### src/rtl/pattern_round.sv
// One memory-game round: generate an LFSR pattern, play it on the LEDs,
// then score the player's button presses against it.
module pattern_round #(
  parameter int          SHOW_CYCLES    = 50_000_000,
  parameter int          GAP_CYCLES     = 25_000_000,
  parameter int          TIMEOUT_CYCLES = 250_000_000,
  parameter logic [15:0] LFSR_SEED      = 16'hACE1
) (
  input  logic       clk,
  input  logic       rst,
  input  logic       start,
  input  logic [2:0] level,
  input  logic [7:0] botton,
  output logic [7:0] led,
  output logic       busy,
  output logic       round_done,
  output logic [3:0] hit_count,
  output logic       round_pass
);

  localparam int TMAX0 = (SHOW_CYCLES > GAP_CYCLES) ? SHOW_CYCLES : GAP_CYCLES;
  localparam int TMAX  = (TMAX0 > TIMEOUT_CYCLES) ? TMAX0 : TIMEOUT_CYCLES;
  localparam int TW    = $clog2(TMAX + 1);

  typedef enum logic [2:0] {
    IDLE, GEN, SHOW_ON, SHOW_OFF, INPUT, DONE
  } state_e;

  state_e        state_q, state_d;
  logic [15:0]   lfsr_q;
  logic [7:0]    prev_q;
  logic [3:0]    len_q, len_d;
  logic [2:0]    idx_q, idx_d;
  logic [3:0]    hit_q, hit_d;
  logic          pass_q, pass_d;
  logic [TW-1:0] tmr_q, tmr_d;
  logic [2:0]    pat_q [8];

  logic [7:0] edge_w;
  logic [7:0] tgt;
  logic       last;
  logic       lvl_ok;
  logic [3:0] lvl_len;

  assign edge_w = botton & ~prev_q;
  assign tgt    = 8'b1 << pat_q[idx_q];
  assign last   = ({1'b0, idx_q} == len_q - 4'd1);

  always_comb begin
    lvl_ok  = 1'b1;
    lvl_len = 4'd4;
    unique case (level)
      3'b001:  lvl_len = 4'd4;
      3'b010:  lvl_len = 4'd6;
      3'b100:  lvl_len = 4'd8;
      default: lvl_ok  = 1'b0;
    endcase
  end

  // Free-running Fibonacci LFSR, taps 16,14,13,11 (right-shift form)
  always_ff @(posedge clk or negedge rst) begin
    if (!rst) begin
      lfsr_q <= LFSR_SEED;
      prev_q <= '0;
    end else begin
      lfsr_q <= {lfsr_q[0] ^ lfsr_q[2] ^ lfsr_q[3] ^ lfsr_q[5],
                 lfsr_q[15:1]};
      prev_q <= botton;
    end
  end

  always_ff @(posedge clk) begin
    if (state_q == GEN) pat_q[idx_q] <= lfsr_q[2:0];
  end

  always_ff @(posedge clk or negedge rst) begin
    if (!rst) begin
      state_q <= IDLE;
      len_q   <= 4'd4;
      idx_q   <= '0;
      hit_q   <= '0;
      pass_q  <= 1'b0;
      tmr_q   <= '0;
    end else begin
      state_q <= state_d;
      len_q   <= len_d;
      idx_q   <= idx_d;
      hit_q   <= hit_d;
      pass_q  <= pass_d;
      tmr_q   <= tmr_d;
    end
  end

  always_comb begin
    state_d = state_q;
    len_d   = len_q;
    idx_d   = idx_q;
    hit_d   = hit_q;
    pass_d  = pass_q;
    tmr_d   = tmr_q;
    unique case (state_q)
      IDLE: begin
        if (start && lvl_ok) begin
          len_d   = lvl_len;
          idx_d   = '0;
          hit_d   = '0;
          pass_d  = 1'b0;
          state_d = GEN;
        end
      end
      GEN: begin
        idx_d = idx_q + 3'd1;
        if (last) begin
          idx_d   = '0;
          tmr_d   = '0;
          state_d = SHOW_ON;
        end
      end
      SHOW_ON: begin
        if (tmr_q == TW'(SHOW_CYCLES - 1)) begin
          tmr_d   = '0;
          state_d = SHOW_OFF;
        end else begin
          tmr_d = tmr_q + 1'b1;
        end
      end
      SHOW_OFF: begin
        if (tmr_q == TW'(GAP_CYCLES - 1)) begin
          tmr_d = '0;
          if (last) begin
            idx_d   = '0;
            state_d = INPUT;
          end else begin
            idx_d   = idx_q + 3'd1;
            state_d = SHOW_ON;
          end
        end else begin
          tmr_d = tmr_q + 1'b1;
        end
      end
      INPUT: begin
        if (edge_w != '0) begin
          // a multi-button press can never equal the one-hot target
          if (edge_w == tgt) hit_d = hit_q + 4'd1;
          tmr_d = '0;
          if (last) state_d = DONE;
          else      idx_d   = idx_q + 3'd1;
        end else if (tmr_q == TW'(TIMEOUT_CYCLES - 1)) begin
          state_d = DONE;
        end else begin
          tmr_d = tmr_q + 1'b1;
        end
      end
      DONE: begin
        pass_d  = (hit_q == len_q);
        state_d = IDLE;
      end
      default: state_d = IDLE;
    endcase
  end

  always_comb begin
    led        = '0;
    busy       = (state_q != IDLE);
    round_done = (state_q == DONE);
    unique case (state_q)
      SHOW_ON: led = tgt;
      INPUT:   led = botton;
      default: led = '0;
    endcase
  end

  assign hit_count  = hit_q;
  assign round_pass = (state_q == DONE) ? (hit_q == len_q) : pass_q;

endmodule

### config.mk
export PLATFORM = ihp-sg13g2
export DESIGN_NAME = pattern_round
export DESIGN_NICKNAME = d
export VERILOG_FILES = /design/src/rtl/pattern_round.sv
export SDC_FILE = /design/constraint.sdc
export NUM_CORES = 1
export LEC_CHECK = 0
export BUFFER_PORTS_ARGS = -buffer_cell sg13g2_buf_2
export CAP_MARGIN = 20
export CORE_UTILIZATION = 40
export DETAILED_ROUTE_END_ITERATION = 10
export SYNTH_ARGS = -nofsm -noshare
export SYNTH_HDL_FRONTEND = slang
export SYNTH_SLANG_ARGS = --single-unit
### constraint.sdc
create_clock -name clk -period 4.4 [get_ports clk]
set_clock_uncertainty 0.15 [all_clocks]
set_input_delay 0.88 -clock clk [delete_from_list [all_inputs] [get_ports clk]]
set_output_delay 0.88 -clock clk [all_outputs]
set_load 0.01 [all_outputs]
## Word-level counts from Yosys, hierarchy flattened

Memory sizes are Yosys's and may differ from the RTL's.
Index checks and enable logic that the tools add are counted.

| word-level totals | value |
|---|---|
| input bits | 14 |
| output and inout port bits | 15 |
| RAM bits | 24 |
| memories | 1 |
| bits in registers | 67 |

| cells by class | value |
|---|---|
| shift operators | 1 |
| muxes and demuxes | 33 |
| bitwise logic cells | 5 |
| add/subtract/negate cells | 4 |
| reduce and logical (&&, ||, !) cells | 15 |
| equality and inequality tests | 24 |

Memory list:

| memory | depth | bits a word | read ports | clocked after memory_dff | wr ports | line | source |
|---|---|---|---|---|---|---|---|
| pat_q | 8 | 3 | 1 | 0 | 1 | 37 | `logic [2:0] pat_q [8];` |

Operators by type and width:

| operator | count |
|---|---|
| 28-bit 2-to-1 mux | 5 |
| 28-bit case mux with 4 select lines | 1 |
| 3-bit 2-to-1 mux | 13 |
| 28-bit by 1-bit adder with 28-bit output (second input constant) | 1 |
| 28-bit by 25-bit equality test with 1-bit output (second input constant) | 1 |
| 28-bit by 26-bit equality test with 1-bit output (second input constant) | 1 |
| 28-bit equality test (second input constant) | 1 |
| 4-bit case mux with 2 select lines | 2 |
| 8-bit case mux with 2 select lines | 1 |
| 3-bit case mux with 5 select lines | 1 |
| 2-bit != test (second input constant) | 7 |
| 4-bit 2-to-1 mux | 3 |
| 3-bit case mux with 4 select lines | 1 |
| 3-bit by 2-bit equality test with 1-bit output (second input constant) | 3 |
| 3-bit equality test (second input constant) | 3 |
| 3-bit != test (second input constant) | 3 |
| 8-bit bitwise AND | 1 |
| 8-bit equality test | 1 |
| 8-bit NOT | 1 |
| 4-bit nonzero test | 2 |
| 8-bit nonzero test | 1 |
| 1-bit by 3-bit << shifter with 8-bit output (first input constant) | 1 |
| 3-bit by 1-bit equality test with 1-bit output (second input constant) | 2 |
| 6-bit AND reduction | 1 |
| other kinds (17) | 25 |

## Depth between registers and ports, before layout

Gate-level depths: netlist of run 1.

| depth | value |
|---|---|
| depth in word-level cells | 6 |
| depth in mapped cells | 13 |
| depth with buffers taken out | 9 |

## Worst setup path after synthesis of run 1

No wires, ideal clock.

| path | value |
|---|---|
| path kind | input to register |
| start point | in botton[2] |
| end point | reg tmr_q[4] |
| arrival | 2.090 ns |
| path buffers | 2 |
| slack | 2.037 ns |
| setup time | 0.122 ns |
| stages on the path | 11 |
| required time | 4.128 ns |
| path through | nor2b_1 > nand2b_1 > nor4_1 > and2_1 > buf_2 > inv_1 > nor3_1 > or2_1 > buf_2 > or2_1 > o21ai_1 |

| between the ends | value |
|---|---|
| longest elaborated chain between the ends | 4 |
| elaborated cells on any way between the ends | 6 |
| those cells by class | eq/ne: 1; mux: 2; bitwise: 1; reduce/logical: 2 |

RTL lines:

| item | line | source |
|---|---|---|
| start, declared | 13 | `input logic [7:0] botton,` |
| 8-bit bitwise AND * | 45 | `assign edge_w = botton & ~prev_q;` |
| 8-bit nonzero test * | 142 | `if (edge_w != '0) begin` |
| 28-bit 2-to-1 mux or 3-bit != test (tied branches) | -- |  |
| 28-bit case mux with 4 select lines or 3-bit AND reduction (tied branches) | -- |  |
| end signal, assigned | 90 | `tmr_q <= tmr_d;` |
| end, declared | 36 | `logic [TW-1:0] tmr_q, tmr_d;` |

Every way passes the cells marked *; elsewhere a longest branch is shown, timed or not.
A chain may end at the register's enable or synchronous reset.

## Final worst setup path of run 1

| path | value |
|---|---|
| start point | reg idx_q[0] |
| end point | out led[2] |

| between the ends | value |
|---|---|
| longest elaborated chain between the ends | 3 |

RTL lines:

| item | line | source |
|---|---|---|
| start, declared | 33 | `logic [2:0] idx_q, idx_d;` |
| start signal, assigned | 87 | `idx_q <= idx_d;` |
| memory 8 x 3 bit | -- |  |
| 1-bit by 3-bit << shifter with 8-bit output | 46 | `assign tgt = 8'b1 << pat_q[idx_q];` |
| 8-bit case mux with 2 select lines | 166 | `unique case (state_q)` |
| end, declared | 14 | `output logic [7:0] led,` |

No other way between the ends.

==> out/results.tsv, run 1 <==
metric	value	unit
status	finished with violations	
violations	fanout limit	
detail_route.iter0.violations	197	
syn_area	8690	sq um
nets	589	
num_rows	38	
port_buffers	28	
fp.dieW	182	um
drt-metal2-wl	7570	um
pwr_density_cell	299	nW/um^2
worstSetupPathType	reg -> out	
crit_chain	buf_1 -> mux2_1 -> mux2_1 -> a221oi_1 -> buf_1 -> inv_1 -> nor2_1 -> a22oi_1 -> nor2_1 -> buf_2	
avgSynthCellArea	17.2	sq um
root_buffer	buf_8	
drc	0	
grt.total_usage	0.0608	
drv_slew	0	
die_h	182	um
initial_core_util	0.412	
tap_cells	0	
place.gp.congestion	0.444	
hpwl	10700	um
final_common_cell	dfrbpq_1	
fin_setup_tns	0	ns
grt_pass1_wl	23700	um
cp_data_arrival_time	2.19	ns
cp-end-kind	output pin	
drive_gt1_frac	0.0950	
finalWirelength	14200	um
ys_seq_elements	90	
utilization	0.461	
antenna_found_initial	0	
antenna_left	0	
ios	29	
layout_common_cells	90 x dfrbpq_1, 49 x nor2_1, 44 x o21ai_1	
dr.pass1.iters	4	
critPathRequiredTime	3.37	ns
core-area	21100	sq um
clock_sinks	90	
total_leakage_power	0.766	uW
fmax	310	MHz
dr_wl_metal4	572	um
min_period_over_period	0.733	
htreeDepth	4	
globalRouteOverflowTotal	0	
critPathLaunchType	flop	
crit_slowest_cell	a221oi_1	
cts_buffers	17	
worst_slew_pin_slew	0.441	ns
cts_tree	done	
cts.reportedPaths.clkPinSlew	0.03	ns
holdBufCountCts	0	
grt_pass1_vias	3794	
finalPower	2900	uW
dr_wl_metal3	6030	um
finalCriticalPeriod	3.22	ns
synth_warnings	1	
cpPeakStageDelay	0.40	ns
synth_ff_type	dfrbpq_1	
relSlewSlack	0.824	
clkLatencyLatePin	0.30	ns
highest_layer	Metal4	
cts_setup_buffers	0	
grt_max_degree	17	
hold_path_class	reg -> reg	
routed_via_density	6.33	
cts_resized	0	
worstPathMaxFanout	6	
hold_violations	0	
die_area	33300	sq um
wire_per_inst	24.5	um
synthCells	505	
vias	3667	
cts_max_path_buffers	2	
cap_violations	0	
setup_viol_count_final	0	
areaGrowthSynthToFinish	11.8	%
ys_seq_area_frac	0.507	
diodes	0	
rsz0062_at_grt	no	
synth_cell_types	39	
fanout_violations	1	
worst_ir_drop_vdd	6.10	mV
state kept, by name (all words and copies together) (netlist names):
register and count:
pass_q 1, pat_q 24, hit_count 4, state_q 3
len_q 3, idx_q 3, prev_q 8, lfsr_q 16
tmr_q 28
report_power, final:
part / switching (uW) / total [uW] / internal, uW
Combinational: 422 / 724 / 302
Clock: 252 / 800 / 547
Sequential: 74.2 / 1380 / 1300
per-stage QoR:
stage                     instance area (sq um)  cells  hold slack, ns  setup slack, ns
after floorplan                            8860    528          0.0336             2.04
after global placement                     8940    556          0.0354             1.62
after detailed placement                   8940    556          0.0342             1.49
after CTS                                  9720    579          0.0424             1.17
after global routing                       9720    579          0.0446            0.997
final                                      9720    579          0.0418             1.18
worst paths after layout:
kind | depth (start not counted) | start | endpoint | slack, ns
setup / recovery | 10 | idx_q[0] | led[2] | 1.18
hold / removal | 0 | lfsr_q[7] | lfsr_q[6] | 0.04
setup reg to reg | 12 | idx_q[0] | hit_count[3] | 1.55
hold reg to reg | 0 | lfsr_q[7] | lfsr_q[6] | 0.04
max in group asynchronous | 5 | rst | hit_count[2] | 2.57
min in group asynchronous | 1 | rst | lfsr_q[7] | 0.63
cell families after synthesis:
family | share of synthesized area
flops | 0.507
compound gates | 0.0860
mux | 0.0534
xor+xnor | 0.0518
buf+inv | 0.0653
simple gates | 0.235
other cells | 0.000835
cell usage after synthesis, types with 10 or more instances:
cell	number	area [sq um]
nand4_1	21	229
a22oi_1	11	119
xor2_1	18	261
nor4_1	15	163
nor2b_1	13	118
mux2_1	15	272
nor3_1	11	99.8
dfrbpq_1	90	4410
nand3_1	10	90.7
nand2_1	38	276
inv_1	28	152
nor2_1	49	356
xnor2_1	13	189
buf_1	15	109
o21ai_1	44	399
nand2b_1	17	154
and2_1	19	172
a21oi_1	12	109
final cells by class:
class                      count  area, sq um
fill                        1237        11400
sequential                    90         4410
multi-input combinational    353         3710
clock buffer                  17          749
timing repair buffer          59          479
tie                           24          174
inverter                      30          167
clock inverter                 6         32.7
worst max-delay path: cells and delay by family (launching register included):
kind                   cells  cell delay [ns]
muxes                      2             0.33
and+or+nand+nor            2             0.19
AOI/OAI and AO/OA          2             0.49
buffers and inverters      4             0.62
DFF                        1             0.29
routing by layer:
layer	vias to the layer above	track usage
Metal1	1922	-
Metal2	1642	0.161
Metal3	103	0.0896
Metal4	0	0.000675
Metal5	-	0
Power figures use the tool's default switching activity.
==> run 2, diff against run 1 <==
Clock period 4.4 ns to 2.72 ns, I/O delays scaled along.
==> out/results.tsv, run 2 (same netlist as run 1, synthesis figures left out) <==
metric	value	unit
status	finished with violations	
violations	fanout limit	
total_leakage_power	0.761	uW
die_area	33300	sq um
hold_path_class	reg -> reg	
top_register	tmr_q	
clkLatencyLatePin	0.30	ns
largest_reg_flops	28	
utilization	0.463	
cts_buffers	17	
cp_data_arrival_time	1.82	ns
crit_chain	buf_1 -> mux4_1 -> mux2_1 -> nor2_1 -> and2_1 -> a22oi_1 -> nor2_1 -> buf_2	
routed_via_density	6.34	
fanout_violations	1	
rsz0062_at_grt	no	
setup_viol_count_final	0	
cpMostUsedCell	nor2_1	
p_int	3500	uW
pwr_density_cell	484	nW/um^2
dr.pass1.iters	4	
globalRouteOverflowTotal	0	
num_rows	38	
grt.total_usage	0.0592	
combPwrFrac	0.252	
finalCriticalPeriod	2.52	ns
wire_per_inst	24.4	um
worstSetupPathType	reg -> out	
nets	594	
grt_pass1_wl	22900	um
critPathRequiredTime	2.03	ns
fp.dieW	182	um
htreeDepth	4	
clock_sinks	90	
power.switching	1220	uW
fin_worst_hold_slack	0.0431	ns
cap_violations	0	
diodes	0	
p_clk_frac	0.275	
cp-end-kind	output pin	
worstPathMaxFanout	8	
initial_core_util	0.412	
seqPwrFrac	0.474	
fin_setup_tns	0	ns
cts.reportedPaths.clkPinSlew	0.03	ns
tap_cells	0	
drive_gt1_frac	0.0959	
crit_slowest_cell	dfrbpq_1	
antenna_left	0	
cts_max_path_buffers	2	
antenna_found_initial	0	
switching_share	0.258	
detail_route.iter0.violations	229	
finalWirelength	14200	um
place.gp.congestion	0.444	
hold_violations	0	
relSlewSlack	0.829	
top_regs	tmr_q (28), pat_q (24), lfsr_q (16)	
die_h	182	um
critPathLaunchType	flop	
fmax	398	MHz
drv_slew	0	
worst_slew_pin_slew	0.429	ns
grt_max_degree	17	
ios	29	
worst_ir_drop_vdd	5.66	mV
core-area	21100	sq um
holdBufCountCts	0	
cts_tree	done	
grt_pass1_vias	3695	
vias	3705	
final_common_cell	dfrbpq_1	
layout_common_cells	90 x dfrbpq_1, 49 x nor2_1, 44 x o21ai_1	
cpPeakStageDelay	0.28	ns
hpwl	10800	um
root_buffer	buf_8	
min_period_over_period	0.925	
drc	0	
port_buffers	28	
fillers	1246	
areaGrowthSynthToFinish	12.3	%
run 2: changes by cell type in the layout (fill, tap and decap cells not counted), sizes merged:
cell / delta
buf: +5
run 2: timing repair:
item	4_1_cts	5_1_grt
setup buffers	0	2
setup endpoints to repair	0	8
resized for setup	0	1
run 2: cell type report:
class                   instances  area [sq um]  share of cell area
flip-flops and latches         90          4410               0.452
multi-input cells             353          3710               0.380
clock buffers                  17           749              0.0768
repair buffers                 64           517              0.0530
tie cells                      24           174              0.0179
inverters                      30           167              0.0171
clock inverters                 6          32.7             0.00335
run 2: critical path, delay by kind of cell, from the launching register on:
family,cells,cell delay [ns]
AOI/OAI and AO/OA,1,0.07
and+or+nand+nor,3,0.36
muxes,2,0.50
DFF,1,0.28
buffers and inverters,2,0.31
run 2: through the flow:
stage                     total power, uW  instance area [sq um]  instances  worst slack (ns)
after floorplan                      3260                   8860        528             0.693
final                                4720                   9760        584             0.205
after global placement               3360                   8960        559             0.289
after global routing                 4930                   9760        584            0.0175
after CTS                            4710                   9740        582            0.0204
after detailed placement             3410                   8960        559             0.263
run 2: path summary, 6_finish.rpt:
path	start	endpoint	slack, ns	depth (start not counted)
worst max-delay path	idx_q[0]	led[0]	0.20	8
worst min-delay path	lfsr_q[6]	lfsr_q[5]	0.04	0
worst max register to register	idx_q[0]	hit_count[3]	0.31	11
worst min register to register	lfsr_q[6]	lfsr_q[5]	0.04	0
max in group asynchronous	rst	prev_q[1]	1.52	3
min in group asynchronous	rst	lfsr_q[15]	0.32	1
run 2: power groups by stage:
stage          Sequential, uW  Combinational (uW)  Clock [uW]
2_1_floorplan            2190                1070           0
3_3_place_gp             2240                1120           0
3_5_place_dp             2250                1160           0
4_1_cts                  2230                1160        1320
5_1_grt                  2250                1320        1360
6_report                 2230                1190        1300
run 2: per-layer routing:
layer | vias to the layer above | routed length (um) | part of all wire | GRT usage
Metal1 | 1927 | - | - | -
Metal2 | 1688 | 7830 | 0.55 | 0.154
Metal3 | 90 | 6010 | 0.42 | 0.0898
Metal4 | 0 | 384 | 0.027 | 0
Metal5 | - | 0 | 0 | 0
==> run 3, diff against run 2 <==
Settings changed: ABC_AREA set to 1, BUFFER_PORTS_ARGS -buffer_cell sg13g2_buf_2 to -buffer_cell sg13g2_buf_4, CORE_UTILIZATION 40 to 33.
==> out/results.tsv, run 3 <==
metric	value	unit
cts_resized	0	
grt_pass1_wl	23500	um
yosys.area.top_type	dfrbpq_1	
place.gp.congestion	0.460	
cpPeakStageDelay	0.30	ns
worst_slew_pin_slew	0.390	ns
synth_cell_types	30	
ys_seq_area_frac	0.508	
dr_wl_metal4	169	um
dr_wl_metal3	6710	um
hpwl	10900	um
cap_violations	0	
clock_sinks	90	
place_ws	0.512	ns
synth_ff_type	dfrbpq_1	
fin_setup_tns	0	ns
synth_warnings	1	
hold_violations	0	
synthTopCellsByCount	118 x nand2_1, 90 x dfrbpq_1, 70 x inv_1, 64 x nor2_1, 53 x o21ai_1	
worst_ir_drop_vdd	6.31	mV
cp_data_arrival_time	1.84	ns
cts_tree	done	
avgSynthCellArea	14.5	sq um
synthCells	597	
initial_core_util	0.338	
drt-metal2-wl	7370	um
cts_max_path_buffers	2	
synth.area.top_cells	dfrbpq_1 51%, nand2_1 9.9%, o21ai_1 5.5%	
worstSetupPathType	reg -> out	
violations	fanout limit	
core-area	25700	sq um
wire_per_inst	21.2	um
status	finished with violations	
rsz0062_at_grt	no	
grt.total_usage	0.0515	
min-delay-start	lfsr_q[9]	
port_buffers	28	
antenna_found_initial	0	
largest_reg_flops	28	
root_buffer	buf_8	
ios	29	
cts_setup_buffers	0	
worst_slack	0.188	ns
cts.reportedPaths.clkPinSlew	0.03	ns
critPathRequiredTime	2.03	ns
holdBufCountCts	0	
finalCriticalPeriod	2.53	ns
globalRouteOverflowTotal	0	
drive_gt1_frac	0.118	
final_common_cell	nand2_1	
finalWirelength	14200	um
drc	0	
tap_cells	0	
worstPathMaxFanout	8	
cp-end-kind	output pin	
total_leakage_power	1.03	uW
min_period_over_period	0.931	
nets	681	
detail_route.iter0.violations	135	
die_h	197	um
finalPower	4570	uW
diodes	0	
relSlewSlack	0.845	
top_regs	tmr_q (28), pat_q (24), lfsr_q (16)	
worstReg2RegStart	idx_q[2]	
fin_worst_hold_slack	0.0444	ns
syn_area	8680	sq um
fp.dieW	197	um
layout_common_cells	118 x nand2_1, 90 x dfrbpq_1, 76 x inv_1	
crit_slowest_cell	nand3_1	
grt_pass1_vias	3997	
yosysMostFrequentCell	nand2_1	
clkLatencyLatePin	0.29	ns
grt_max_degree	17	
antenna_left	0	
crit_chain	buf_1 -> nand2b_1 -> nand2_1 -> o21ai_1 -> nor2b_1 -> nand3_1 -> inv_2 -> nand2_1 -> o21ai_1 -> buf_4	
cts_buffers	17	
critPathLaunchType	flop	
setup_viol_count_final	0	
num_rows	42	
utilization	0.387	
pwr_density_cell	459	nW/um^2
synth_top_cell_area_share	0.508	
routed_via_density	5.77	
htreeDepth	4	
vias	3870	
fanout_violations	1	
die_area	38900	sq um
ys_seq_elements	90	
dr.pass1.iters	4	
top_register	tmr_q	
areaGrowthSynthToFinish	14.6	%
fmax	395	MHz
critPathLaunch	idx_q[0]	
drv_slew	0	
hold_path_class	reg -> reg	
## run 3: changes by cell type in the layout (fill, tap and decap cells not counted), sizes merged, moves of 15 or more
cell	change
a21oi	+15
and2	-16
inv	+46
mux2	-17
nand2	+88
nand3	+18
nor2	+22
nor3	+24
## run 3: metrics by stage
stage          cells  instance area, sq um
2_1_floorplan    620                  8850
3_5_place_dp     648                  9160
4_1_cts          671                  9950
5_1_grt          671                  9950
6_report         671                  9950
3_3_place_gp     648                  9160
## run 3: metal layers
layer   track usage  share of wire
Metal5            0              0
Metal4     0.000456          0.012
Metal3       0.0891           0.47
Metal2        0.119           0.52
## run 3: cell type report
type,instances,area [sq um]
Clock inverter,6,32.7
Timing Repair Buffer,50,568
Tie cell,24,174
Sequential cell,90,4410
Fill cell,1634,15700
Multi-Input combinational cell,408,3590
Inverter,76,425
Clock buffer,17,749
## run 3: final timing paths
check                                     to  slack [ns]  depth (start not counted)
worst min-delay path               lfsr_q[8]        0.04                          0
worst max register to register     tmr_q[25]        0.57                         12
min in group asynchronous          tmr_q[24]        0.31                          1
worst min register to register     lfsr_q[8]        0.04                          0
max in group asynchronous       hit_count[1]        1.48                          4
worst max-delay path                  led[1]        0.19                         10
## run 3: where the power goes
group,internal (uW),switching (uW),total (uW)
registers,2110,110,2220
logic,377,681,1060
clock network,886,404,1290
total,3370,1200,4570
## run 3: cell families (layout without fill, tap and decap cells)
group	count (synthesis)	count (layout)	share of synthesized area
other cells	1	24	0.000836
xor+xnor	10	10	0.0167
compound gates	86	86	0.0922
buf+inv	98	149	0.0778
simple gates	312	312	0.305
flops	90	90	0.508
## run 3: critical path, delay by kind of cell (launching register included)
family | cells | cell delay, ns
compound gates | 2 | 0.22
simple gates | 5 | 0.61
buf+inv | 3 | 0.43
flops | 1 | 0.27
